### src/rtl/mdio_pkg.sv
// Shared MDIO frame definitions: field positions, opcodes, slot landmarks and FSM states.
package mdio_pkg;

  localparam int unsigned FRAME_BITS = 32;

  localparam logic [1:0] ST_CODE  = 2'b01;
  localparam logic [1:0] OP_WRITE = 2'b01;
  localparam logic [1:0] OP_READ  = 2'b10;

  // Frame field bit positions
  localparam int unsigned ST_MSB   = 31;
  localparam int unsigned ST_LSB   = 30;
  localparam int unsigned OP_MSB   = 29;
  localparam int unsigned OP_LSB   = 28;
  localparam int unsigned PHY_MSB  = 27;
  localparam int unsigned PHY_LSB  = 23;
  localparam int unsigned REG_MSB  = 22;
  localparam int unsigned REG_LSB  = 18;
  localparam int unsigned TA_MSB   = 17;
  localparam int unsigned TA_LSB   = 16;
  localparam int unsigned DATA_MSB = 15;
  localparam int unsigned DATA_LSB = 0;

  // Slot landmarks within the 32-slot frame
  localparam logic [5:0] READ_RELEASE_SLOT  = 6'd14;
  localparam logic [5:0] CAPTURE_FIRST_SLOT = 6'd16;
  localparam logic [5:0] LAST_SLOT          = 6'd31;

  typedef enum logic [1:0] {
    StIdle     = 2'd0,
    StPreamble = 2'd1,
    StShift    = 2'd2,
    StDone     = 2'd3
  } mdio_state_e;

  function automatic logic op_is_valid(input logic [1:0] op);
    return (op == OP_WRITE) || (op == OP_READ);
  endfunction

endpackage

### src/rtl/mdc_clkgen.sv
// MDC divider: each bit slot is CLK_DIV cycles low then CLK_DIV cycles high.
// slot_start_o and sample_strobe_o both flag the final cycle of a slot: the closing
// edge starts the next slot and is also the last MDC-high cycle, where MDIO is sampled.
module mdc_clkgen #(
  parameter int unsigned CLK_DIV = 4
) (
  input  logic clk_i,
  input  logic reset_i,
  input  logic run_i,
  output logic mdc_o,
  output logic slot_start_o,
  output logic sample_strobe_o
);

  localparam int unsigned DivW = (CLK_DIV > 1) ? $clog2(CLK_DIV) : 1;

  logic [DivW-1:0] div_cnt_q, div_cnt_d;
  logic            phase_q, phase_d;
  logic            half_end;

  assign half_end = (div_cnt_q == DivW'(CLK_DIV - 1));

  // Next-state: count through each half period, cleared while not running
  always_comb begin
    div_cnt_d = div_cnt_q;
    phase_d   = phase_q;
    if (!run_i) begin
      div_cnt_d = '0;
      phase_d   = 1'b0;
    end else if (half_end) begin
      div_cnt_d = '0;
      phase_d   = ~phase_q;
    end else begin
      div_cnt_d = div_cnt_q + DivW'(1);
    end
  end

  // Divider state register
  always_ff @(posedge clk_i) begin
    if (reset_i) begin
      div_cnt_q <= '0;
      phase_q   <= 1'b0;
    end else begin
      div_cnt_q <= div_cnt_d;
      phase_q   <= phase_d;
    end
  end

  assign mdc_o           = phase_q;
  assign slot_start_o    = run_i & phase_q & half_end;
  assign sample_strobe_o = run_i & phase_q & half_end;

endmodule

### src/rtl/mdio_controller.sv
// MDIO station-side master: optional preamble, 32-bit frame MSB first, read capture.
module mdio_controller
  import mdio_pkg::*;
#(
  parameter int unsigned CLK_DIV = 4,
  parameter int unsigned PRE_LEN = 0
) (
  input  logic        CLK,
  input  logic        RESET,
  input  logic        MDIO_START,
  input  logic [31:0] T_DATA,
  input  logic        MDIO_IN,
  output logic        MDC,
  output logic        MDIO_OE,
  output logic        MDIO_OUT,
  output logic        MDIO_DONE,
  output logic        DATA_RDY,
  output logic [15:0] RD_DATA,
  output logic        BUSY
);

  mdio_state_e state_q, state_d;
  logic [31:0] frame_q, frame_d;
  logic [5:0]  bit_cnt_q, bit_cnt_d;
  logic [15:0] rx_q, rx_d;
  logic [15:0] rd_data_q, rd_data_d;
  logic        oe_q, oe_d;
  logic        out_q, out_d;
  logic        run, slot_end, sample_strobe;
  logic        is_read;

  assign run     = (state_q == StPreamble) || (state_q == StShift);
  assign is_read = (frame_q[OP_MSB:OP_LSB] == OP_READ);

  mdc_clkgen #(
    .CLK_DIV(CLK_DIV)
  ) u_clkgen (
    .clk_i          (CLK),
    .reset_i        (RESET),
    .run_i          (run),
    .mdc_o          (MDC),
    .slot_start_o   (slot_end),
    .sample_strobe_o(sample_strobe)
  );

  // FSM next-state: accept, preamble count, frame shift and read capture
  always_comb begin
    state_d   = state_q;
    frame_d   = frame_q;
    bit_cnt_d = bit_cnt_q;
    rx_d      = rx_q;
    rd_data_d = rd_data_q;
    case (state_q)
      StIdle: begin
        bit_cnt_d = '0;
        if (MDIO_START && op_is_valid(T_DATA[OP_MSB:OP_LSB])) begin
          frame_d = T_DATA;
          state_d = (PRE_LEN > 0) ? StPreamble : StShift;
        end
      end
      StPreamble: begin
        if (slot_end) begin
          if (bit_cnt_q == 6'(PRE_LEN - 1)) begin
            bit_cnt_d = '0;
            state_d   = StShift;
          end else begin
            bit_cnt_d = bit_cnt_q + 6'd1;
          end
        end
      end
      StShift: begin
        if (sample_strobe && is_read && (bit_cnt_q >= CAPTURE_FIRST_SLOT)) begin
          rx_d = {rx_q[14:0], MDIO_IN};
        end
        if (slot_end) begin
          if (bit_cnt_q == LAST_SLOT) begin
            // Counter holds at the last slot; it is cleared again in idle
            state_d = StDone;
            if (is_read) begin
              rd_data_d = rx_d;
            end
          end else begin
            bit_cnt_d = bit_cnt_q + 6'd1;
          end
        end
      end
      StDone: begin
        state_d = StIdle;
      end
      default: begin
        state_d = StIdle;
      end
    endcase
  end

  // Pin decode for the slot about to start, so MDIO changes only at slot boundaries
  always_comb begin
    oe_d  = 1'b0;
    out_d = 1'b0;
    case (state_d)
      StPreamble: begin
        oe_d  = 1'b1;
        out_d = 1'b1;
      end
      StShift: begin
        // Read frames hand the bus to the PHY from the turnaround onwards
        if (!((frame_d[OP_MSB:OP_LSB] == OP_READ) && (bit_cnt_d >= READ_RELEASE_SLOT))) begin
          oe_d  = 1'b1;
          out_d = frame_d[5'd31 - bit_cnt_d[4:0]];
        end
      end
      default: begin
        oe_d  = 1'b0;
        out_d = 1'b0;
      end
    endcase
  end

  // State and output registers with synchronous reset
  always_ff @(posedge CLK) begin
    if (RESET) begin
      state_q   <= StIdle;
      frame_q   <= '0;
      bit_cnt_q <= '0;
      rx_q      <= '0;
      rd_data_q <= '0;
      oe_q      <= 1'b0;
      out_q     <= 1'b0;
    end else begin
      state_q   <= state_d;
      frame_q   <= frame_d;
      bit_cnt_q <= bit_cnt_d;
      rx_q      <= rx_d;
      rd_data_q <= rd_data_d;
      oe_q      <= oe_d;
      out_q     <= out_d;
    end
  end

  assign MDIO_OE   = oe_q;
  assign MDIO_OUT  = out_q;
  assign MDIO_DONE = (state_q == StDone);
  assign DATA_RDY  = (state_q == StDone) && is_read;
  assign RD_DATA   = rd_data_q;
  assign BUSY      = (state_q != StIdle);

endmodule
### config.mk
export PLATFORM = asap7
export DESIGN_NAME = mdio_controller
export DESIGN_NICKNAME = d
export VERILOG_FILES = /design/src/rtl/mdio_pkg.sv /design/src/rtl/mdc_clkgen.sv /design/src/rtl/mdio_controller.sv
export SDC_FILE = /design/constraint.sdc
export NUM_CORES = 1
export LEC_CHECK = 0
export BUFFER_PORTS_ARGS = -buffer_cell BUFx2_ASAP7_75t_R
export CORE_MARGIN = 2
export CORE_UTILIZATION = 25
export CORNER = WC
export DETAILED_ROUTE_END_ITERATION = 10
export PLACE_DENSITY_LB_ADDON = 0.3
export SYNTH_ARGS = -nofsm -noshare
export SYNTH_HDL_FRONTEND = slang
export SYNTH_HIERARCHICAL = 1
export SYNTH_MINIMUM_KEEP_SIZE = 0
export SYNTH_SLANG_ARGS = --single-unit
export TNS_END_PERCENT = 20
### constraint.sdc
# times in ps, capacitances in fF
create_clock -name CLK -period 830 [get_ports CLK]
set_input_delay 41.5 -clock CLK [delete_from_list [all_inputs] [get_ports CLK]]
set_output_delay 41.5 -clock CLK [all_outputs]
set_load 0.5 [all_outputs]
### Word-level counts from Yosys, hierarchy flattened

Index checks and enable logic that the tools add are counted.

* input bits: 36
* output and inout bits: 22
* logic and storage cells: 63
* flip-flop bits (word level): 77

* bitwise gates (word level): 4
* $add $sub $neg: 3
* order comparisons: 3
* reduce and logical (&&, ||, !) cells: 12
* muxes and demuxes: 20
* equal/unequal tests: 12

Operator list (count)
* $mux 32: 2
* $mux 6: 4
* $pmux 6 s3: 1
* $mux 16: 1
* $eq 2x2->1 const B: 7
* $mux 2: 5
* $pmux 2 s4: 1
* $add 6x1->6 const B: 1
* $eq 2x1->1 const B: 3
* $eq 6x5->1 const B: 1
* $eq 6x6->1 const B: 1
* $ge 6x4->1 const B: 1
* $ge 6x5->1 const B: 1
* $lt 5x6->1 const B: 1
* $bmux 1 s5: 1
* $logic_and 1x1->1: 5
* $sub 5x5->5 const A: 1
* $pmux 1 s2: 2
* $reduce_and 4->1: 1
* $mux 1: 3
* $reduce_or 3->1: 1
* $add 2x1->2 const B: 1
* $and 1x1->1: 2
* $logic_not 2->1: 1
* other kinds (4): 6

### Logic depth before layout (Yosys ltp)

Gate-level depths: netlist (run 1).

* depth in word-level cells: 11
* mapped depth: 16
* mapped depth without buffers: 12

### Hierarchy

Netlist (run 1), hierarchy kept.

Modules (own cells, without submodules)
* mdio_controller: cells each 460, area an instance 58.393 µm², sequential area each 21.578 µm², instances 1
* mdc_clkgen: cells each 14, area an instance 1.910 µm², sequential area each 0.875 µm², instances 1

### Worst setup path before layout (run 1)

OpenSTA, ideal clock, no wires.

* kind: flip-flop to flip-flop
* start point: reg state_q[0]
* end point: reg out_q (netlist: MDIO_OUT)
* setup slack: 67.8 ps
* stages on the path, launching flop included: 17
* setup time: 10.0 ps
* buffers on the path: 4
* arrival time: 752.1 ps
* required time: 820.0 ps
* clock period less this slack: 762.2 ps
* cells stage by stage: DFFHQNx1 -> BUFx4f -> XNOR2x2 -> INVx1 -> AND3x1 -> BUFx2 -> INVx2 -> OR3x1 -> OA211x2 -> BUFx6f -> OA21x2 -> BUFx6f -> OA22x2 -> OA211x2 -> OA211x2 -> AO21x1 -> OA221x2

* word-level cells in the longest chain between the ends: 11
* elaborated cells between the ends (all ways): 27
* those cells by class: add/sub: 1; order compare: 1; eq/ne: 6; mux: 14; bitwise: 2; reduce/logical: 3

RTL lines
* start: declaration: line mdio_controller.sv:22 `mdio_state_e state_q, state_d;`
* start signal: assignment: line mdio_controller.sv:122 `state_q <= StIdle;`
* start signal: assignment: line mdio_controller.sv:130 `state_q <= state_d;`
* $eq 2x1->1 / $eq 2x2->1 (equally long branches): line mdio_controller.sv:32 `assign run = (state_q == StPreamble) || (state_q == StShift);`
* $logic_or 1x1->1 *: line mdio_controller.sv:32
* named net run: line mdio_controller.sv:29 `logic run, slot_end, sample_strobe;`
* $and 1x1->1 * (2 in a row)
* named net sample_strobe: line mdio_controller.sv:29
* $mux 6, on equally long branches: line mdio_controller.sv:75, mdio_controller.sv:62
* $pmux 6 s3: line mdio_controller.sv:53 `case (state_q)`
* $sub 5x5->5: line mdio_controller.sv:109 `out_d = frame_d[5'd31 - bit_cnt_d[4:0]];`
* $bmux 1 s5: line mdio_controller.sv:109
* $mux 1 (implied by the code): line mdio_controller.sv:109
* $mux 1: line mdio_controller.sv:107 `if (!((frame_d[OP_MSB:OP_LSB] == OP_READ) && (bit_cnt_d >= READ_RELEASE_SLOT))) begin`
* $pmux 1 s2 *: line mdio_controller.sv:100 `case (state_d)`
* end signal: assignment: line mdio_controller.sv:136 `out_q <= out_d;`
* end: declaration: line mdio_controller.sv:28 `logic out_q, out_d;`

Mark *: on every way through the listed nets, which the timed path passes. The rest lies on a longest branch. The select of a mux whose other input is x is not followed.
A chain may end at the register's enable or synchronous reset.

### Final worst setup path (run 1)

Ends and elaborated chain as after synthesis.

==> results of run 1 <==
tightest hold or removal path, cell delays in order:
cell	delay (ps)
BUFx2	24
NAND2x1	16
OA21x2	29
NOR2x1	13
final timing paths:
path	depth (start not counted)	endpoint	start
worst max-delay path	12	MDIO_OUT	state_q[0]
worst min register to register	1	RD_DATA[6]	RD_DATA[6]
worst min-delay path	4	frame_q[15]	T_DATA[15]
worst max register to register	12	MDIO_OUT	state_q[0]
cells by family (layout without fill, tap and decap cells):
group,after synthesis,after routing,share of synthesized area [%]
XOR/XNOR,4,4,1.088
buffers and inverters,103,140,11.24
AND/OR/NAND/NOR,150,150,22.34
AO/OA/AOI/OAI,139,139,27.88
adder cells (fa/ha/maj),1,1,0.2176
flip-flops,77,77,37.23
power by group through the flow:
stage / clock (mW) / sequential [mW] / combinational [mW]
global placement: 0 / 0.0960 / 0.0233
global route: 0.0613 / 0.0925 / 0.0260
floorplan: 0 / 0.0959 / 0.0200
detailed placement: 0 / 0.0960 / 0.0235
finish: 0.0573 / 0.0924 / 0.0245
CTS: 0.0586 / 0.0924 / 0.0248
sequential cells by signal, indices dropped and copies added (netlist names):
register and cells:
bit_cnt_q 6, u_clkgen/div_cnt_q 2, rx_q 16, state_q 2
MDIO_OE 1, u_clkgen/mdc_o 1, MDIO_OUT 1, RD_DATA 16
frame_q 32
area by class of cell:
cell class	count	area [um^2]	area share [%]
multi-input cells	294	31.07	46.76
flip-flops and latches	77	22.45	33.79
repair buffers	82	5.992	9.019
well taps	112	3.266	4.916
inverters	42	1.910	2.875
clock buffers	12	1.400	2.107
clock inverters	4	0.3499	0.5267
cells in the final DEF (no fill, tap or decap), types with 3 or more instances in the layout:
master    Yosys  final
BUFx2        54     82
DFFHQNx1     77     77
OA211x2      59     59
NAND2x1      51     51
INVx1        38     38
NOR2x1       32     32
AND2x2       23     23
AO21x1       21     21
OA21x2       16     16
AOI211x1     16     16
OR2x2        15     15
AND3x1        9      9
BUFx4         0      9
OR3x1         7      7
OAI21x1       5      5
AOI21x1       5      5
OA22x2        4      4
AO221x1       4      4
AND4x1        3      3
INVx2         3      3
OR4x1         3      3
INVx3         1      3
OAI22x1       3      3
per-layer routing:
layer / vias to the layer above / track usage, % / part of all wire [%]
M5: 0 / 1.845 / 4.8
M6: 0 / 0 / 0
M3: 172 / 7.460 / 45
M4: 53 / 1.382 / 6.2
M1: 1664 / - / -
M2: 2197 / 9.261 / 44
M7: - / 0 / 0
metrics by stage:
step | hold slack, ps | setup WS, ps | instances | cell area [um^2]
floorplan | 58.21 | 67.84 | 474 | 60.30
global placement | 85.54 | 91.63 | 587 | 63.23
detailed placement | 84.92 | 83.94 | 587 | 63.23
CTS | 0.8346 | 77.78 | 621 | 66.30
global route | 0.04094 | 44.56 | 623 | 66.44
finish | 6.073 | 73.15 | 623 | 66.44
Yosys cell counts:
cell       n
AND2x2    23
AND3x1     9
AND3x2     1
AND4x1     3
AND4x2     2
AO21x1    21
AO221x1    4
AO22x1     1
AO32x1     2
AOI211x1  16
AOI21x1    5
AOI22x1    2
BUFx2     54
BUFx3      1
BUFx4f     1
BUFx6f     5
DFFHQNx1  77
INVx1     38
INVx2      3
INVx3      1
MAJx2      1
NAND2x1   51
NOR2x1    32
NOR2x2     1
NOR3x1     1
OA211x2   59
OA21x2    16
OA221x2    1
OA22x2     4
OAI21x1    5
OAI22x1    3
OR2x2     15
OR3x1      7
OR4x1      3
OR5x1      2
XNOR2x2    1
XOR2x1     1
XOR2x2     2
==> results.txt, run 1 <==
----------------------------------------------------
[Power and ir drop]
  Logic pwr share ... 14.1%
  Sw Share ... 25.69%
  Share of total power in sequential cells ... 53.0%
  Internal power ... 128.6 uW
  Clock share of power ... 32.9%
  Net switching power ... 44.77 uW
  IR drop worst, VDD ... 677.0 uV
  Power density of the placed cells ... 2623 mW/mm^2
  Leakage power summed over all cells ... 857.2 nW
  Final Total Pwr ... 174.3 uW

[Timing]
  Final Critical Period ... 756.9 ps
  Worst Clk Skew ... 6.746 ps
  Final worst path period share ... 91.19%
  Unrepaired setup endpoints after global routing ... no
  Worst rel slew slack ... 18.84%
  Number of endpoints with negative hold slack in the final report ... 0
  Max Clock Freq ... 1321 MHz
  # setup viols final ... 0
  Final slew viol count ... 0
  Least-Margin Pin Slew ... 259.7 ps
  Setup tns final ... 0 ps

[CTS]
  Cell chosen for the clock root ... BUFx4
  Hold buffer count at CTS ... 18
  Post-cts repair resize count ... 0
  TritonCTS clock tree ... built
  Largest buffer count on any clock path ... 2
  Clock sinks ... 77
  Number of post-CTS setup repair buffers ... 0
  H-Tree Level Count ... 3
  Clock Latency Late Sink ... 94 ps
  Clk slew on worst S/H paths ... 39 ps
  Cts bufs inserted ... 9

[Setup path]
  List of cells traversed by the critical path ... XNOR2x2 -> INVx1 -> AND3x1 -> INVx2 -> OR3x1 -> OA211x2 -> OAI21x1 -> NAND2x1 -> OA211x2 -> OR4x1 -> AO21x1 -> OA221x2
  Crit-path max cell delay ... 104 ps
  Kind of critical path ... flop to flop
  Buffering stage count on the worst path with inverters included ... 2
  Cell occurring most often along the worst timing path ... OA211x2
  Setup slack of the most critical reg-to-reg path ... 73 ps
  Cell with the largest stage delay on the worst path ... OAI21x1
  Data arrival at the endpoint of the critical path ... 846 ps
  Largest delay share family, worst path ... compound AO/OA/AOI/OAI gates
  Nature of the critical path startpoint ... flop
  Category of the worst setup path capture point ... flop
  Required arrival time at the worst endpoint ... 919 ps
  Crit Path Max Fanout ... 19

[Route]
  M3 routed wirelength ... 579 um
  Number of iterations in the first detailed-routing pass ... 4
  WL M2 ... 561 um
  Count of unresolved DRC violations after routing ... 0
  Drt wl/cell ... 2.058 um
  Antenna-violating nets left ... 0
  M4 wire length ... 79 um
  Routed vias/inst ... 6.559
  Post-detailed-routing wire length ... 1282 um
  Drt initial violations ... 159
  Total vias in the final route ... 4086

[Final layout]
  Layout-stage area growth over the synthesis result ... 10.18%
  Total inserted antenna cells ... 0
  Final Net Count ... 542
  Number of inserted filler cells in the final layout ... 1041
  Share of the core filled with cells ... 28.45%
  Ratio of cells with drive above 1 in the final layout ... 44.62%

[Floorplan]
  Die X ... 19.53 um
  Area of the die ... 381.4 um^2
  Die boundary height ... 19.53 um
  Initial standard-cell utilization of the core ... 25.82%
  Core Footprint ... 233.5 um^2
  Number of rows in the core area ... 56
  Top Ports ... 58

[Hold path]
  Min-delay worst type ... input pin to flop

[Yosys]
  Leading area contributor after synthesis ... DFFHQNx1
  Synth Cell Area ... 60.30 um^2
  Average cell area after synthesis ... 0.1272 um^2
  Net Count, Synth ... 510
  Share of Yosys cell area claimed by the top area cell type ... 37.23%
  Distinct cell type count after synthesis ... 38
  Sequential element share of the synthesized area ... 37.23%
  Yosys synthesis warning count ... 33
  Synth area leaders ... DFFHQNx1 37%, OA211x2 11%, NAND2x1 7.4%, BUFx2 6.5%, AOI211x1 4.6%
  Number of storage elements in the synthesis netlist ... 77
  Instance count of the mapped netlist ... 474

[Outcome]
  Run status ... completed

[Global route]
  Pin count of the biggest net entering global routing ... 29
  Total grt overflow ... 0
  Overall Global Routing Usage ... 4.067%
  Number of global-route vias before repair ... 3843
  Wire length of the first global-routing pass ... 1994 um

[Run]
  Max-capacitance violation count ... 0

[Place]
  HPWL Detailed ... 964.1 um
  IO Port Bufs ... 57
  RD Place Congestion ... 0.5298

----------------------------------------------------
Power figures use the tool's default switching activity.
==> run 2, diff against run 1 <==
Clock period 830 ps to 900 ps, I/O delays scaled along.
==> run 2 against run 1 <==
Cell count fell by 0.64%. Via count rose by 0.27%. Cell area barely moved. Count of clock-buffer cells in the layout rose by 3. Sequential share of layout area barely moved. Flip-flop and latch count did not move. Wire length fell by 0.55%. Sequential power fell by 7.7%. Core utilization barely moved. Largest power group unchanged. Highest routed layer unchanged.
==> results.txt, run 2 (synthesis results as in run 1) <==
----------------------------------------------------
[Final layout]
  Total inserted antenna cells ... 0 (unchanged)
  Final Net Count ... 538 (was 542)
  Post-Layout Cell Count ... 619 (was 623)
  Largest register by flop count ... frame_q (unchanged)
  Highest-count cells in the layout ignoring fill and taps ... 78 x BUFx2, 77 x DFFHQNx1, 59 x OA211x2 (was 82 x BUFx2, 77 x DFFHQNx1, 59 x OA211x2)
  Ratio of cells with drive above 1 in the final layout ... 44.18% (was 44.62%)
  Number of inserted filler cells in the final layout ... 1078 (was 1041)
  Layout-stage area growth over the synthesis result ... 10.20% (was 10.18%)
  Share of the core filled with cells ... 28.46% (was 28.45%)
  Most frequent standard cell in the layout excluding fill and tap cells ... BUFx2 (unchanged)
  Flip-flop count of the largest register after layout ... 32 (unchanged)

[CTS]
  Cell chosen for the clock root ... BUFx4 (unchanged)
  Largest buffer count on any clock path ... 2 (unchanged)
  H-Tree Level Count ... 3 (unchanged)
  Clk slew on worst S/H paths ... 34 ps (was 39 ps)
  Clock sinks ... 77 (unchanged)
  TritonCTS clock tree ... built (unchanged)
  Number of post-CTS setup repair buffers ... 0 (unchanged)
  Cts bufs inserted ... 9 (unchanged)
  Post-cts repair resize count ... 0 (unchanged)
  Clock Latency Late Sink ... 92 ps (was 94 ps)

[Floorplan]
  Die boundary height ... 19.53 um (unchanged)
  Die X ... 19.53 um (unchanged)
  Initial standard-cell utilization of the core ... 25.82% (unchanged)
  Area of the die ... 381.4 um^2 (unchanged)
  Number of rows in the core area ... 56 (unchanged)
  Core Footprint ... 233.5 um^2 (unchanged)
  Top Ports ... 58 (unchanged)

[Run]
  Max-capacitance violation count ... 0 (unchanged)

[Timing]
  Final Critical Period ... 758.6 ps (was 756.9 ps)
  Final slew viol count ... 0 (unchanged)
  Worst Clk Skew ... 7.162 ps (was 6.746 ps)
  Unrepaired setup endpoints after global routing ... no (unchanged)
  Final worst path period share ... 84.29% (was 91.19%)
  Setup tns final ... 0 ps (unchanged)
  Worst rel slew slack ... 32.78% (was 18.84%)
  Max Clock Freq ... 1318 MHz (was 1321 MHz)
  # setup viols final ... 0 (unchanged)
  Post-route setup slack ... 141.4 ps (was 73.15 ps)
  Number of endpoints with negative hold slack in the final report ... 0 (unchanged)
  Least-Margin Pin Slew ... 215.1 ps (was 259.7 ps)

[Outcome]
  Run status ... completed (unchanged)

[Global route]
  Total grt overflow ... 0 (unchanged)
  Pin count of the biggest net entering global routing ... 43 (was 29)
  Number of global-route vias before repair ... 3841 (was 3843)
  Overall Global Routing Usage ... 3.966% (was 4.067%)
  Wire length of the first global-routing pass ... 1975 um (was 1994 um)

[Setup path]
  Worst flop-to-flop path endpoint ... MDIO_OUT (unchanged)
  Critical R2R Launch ... state_q[0] (unchanged)
  Crit Path Max Fanout ... 19 (unchanged)
  Nature of the critical path startpoint ... flop (unchanged)
  R2R cell count ... 12 (unchanged)
  Category of the worst setup path capture point ... flop (unchanged)
  Setup slack of the most critical reg-to-reg path ... 141 ps (was 73 ps)
  Data arrival at the endpoint of the critical path ... 845 ps (was 846 ps)
  Required arrival time at the worst endpoint ... 986 ps (was 919 ps)
  Kind of critical path ... flop to flop (unchanged)

[Hold path]
  Cells on Worst Hold Path ... 3 (was 4)
  Min-delay worst type ... input pin to flop (unchanged)
  Endpoint with the worst hold slack ... frame_q[28] (was frame_q[15])
  Hold Startpoint ... T_DATA[29] (was T_DATA[15])

[Route]
  Number of iterations in the first detailed-routing pass ... 3 (was 4)
  Post-detailed-routing wire length ... 1275 um (was 1282 um)
  Drt wl/cell ... 2.060 um (was 2.058 um)
  Count of unresolved DRC violations after routing ... 0 (unchanged)
  Antenna-violating nets left ... 0 (unchanged)
  Routed vias/inst ... 6.619 (was 6.559)
  Total vias in the final route ... 4097 (was 4086)
  Drt initial violations ... 134 (was 159)

[Power and ir drop]
  Leakage power summed over all cells ... 860.8 nW (was 857.2 nW)
  Power density of the placed cells ... 2518 mW/mm^2 (was 2623 mW/mm^2)
  IR drop worst, VDD ... 974.2 uV (was 677.0 uV)
  Final Total Pwr ... 167.3 uW (was 174.3 uW)

[Place]
  IO Port Bufs ... 57 (unchanged)
  HPWL Detailed ... 955.6 um (was 964.1 um)
  RD Place Congestion ... 0.5312 (was 0.5298)
  Number of cells after detailed placement ... 588 (was 587)
  Setup WS pre-CTS ... 150.2 ps (was 83.94 ps)

----------------------------------------------------
-- run 2: critical path, stage by stage (launching register included) --
cell,delay (ps)
DFFHQNx1,88
XNOR2x2,69
INVx1,30
AND3x1,76
INVx2,35
OR3x1,48
OA211x2,72
OAI21x1,105
NAND2x1,27
OA211x2,60
OR4x1,58
AO21x1,35
OA221x2,47
-- run 2: where the power goes --
group / switching, mW / leakage [nW] / total (mW) / internal [mW]
combinational: 0.0110 / 624 / 0.0225 / 0.0109
sequential: 0.00148 / 200 / 0.0853 / 0.0836
clock: 0.0272 / 36.7 / 0.0595 / 0.0323
total: 0.0396 / 861 / 0.167 / 0.127
-- run 2: cell type report --
cell class / instances / area [um^2] / area share, %
inverters: 42 / 1.910 / 2.874
clock buffers: 15 / 1.983 / 2.984
multi-input cells: 294 / 31.07 / 46.75
flip-flops and latches: 77 / 22.45 / 33.79
clock inverters: 1 / 0.07290 / 0.1097
repair buffers: 78 / 5.701 / 8.578
well taps: 112 / 3.266 / 4.914
-- run 2: how the worst max path moves through the flow --
stage / from / to / slack (ps) / depth (start not counted)
after floorplan: state_q[0] / MDIO_OUT / 138 / 16
after global placement: state_q[0] / MDIO_OUT / 161 / 12
after detailed placement: state_q[0] / MDIO_OUT / 150 / 12
after CTS: state_q[0] / MDIO_OUT / 144 / 12
after global routing: state_q[0] / MDIO_OUT / 111 / 12
final: state_q[0] / MDIO_OUT / 141 / 12
-- run 2: metrics by stage --
| stage | hold slack, ps | area [um^2] |
|---|---|---|
| finish | 5.036 | 66.46 |
| global route | 0.7626 | 66.46 |
| CTS | 1.188 | 66.38 |
| detailed placement | 84.88 | 63.31 |
| global placement | 85.69 | 63.31 |
| floorplan | 61.71 | 60.30 |
-- run 2: metal layers --
| layer | global-route usage [%] | wire length (um) |
|---|---|---|
| M7 | 0 | 0 |
| M3 | 7.376 | 585 |
| M4 | 1.332 | 81 |
| M5 | 1.389 | 45 |
| M2 | 9.293 | 562 |
| M6 | 0 | 0 |
-- run 2: repair_timing --
| action | in CTS | in global routing |
|---|---|---|
| hold endpoints to repair | 14 | 1 |
| endpoints found under the setup margin | 0 | 0 |
| hold buffers | 14 | 1 |
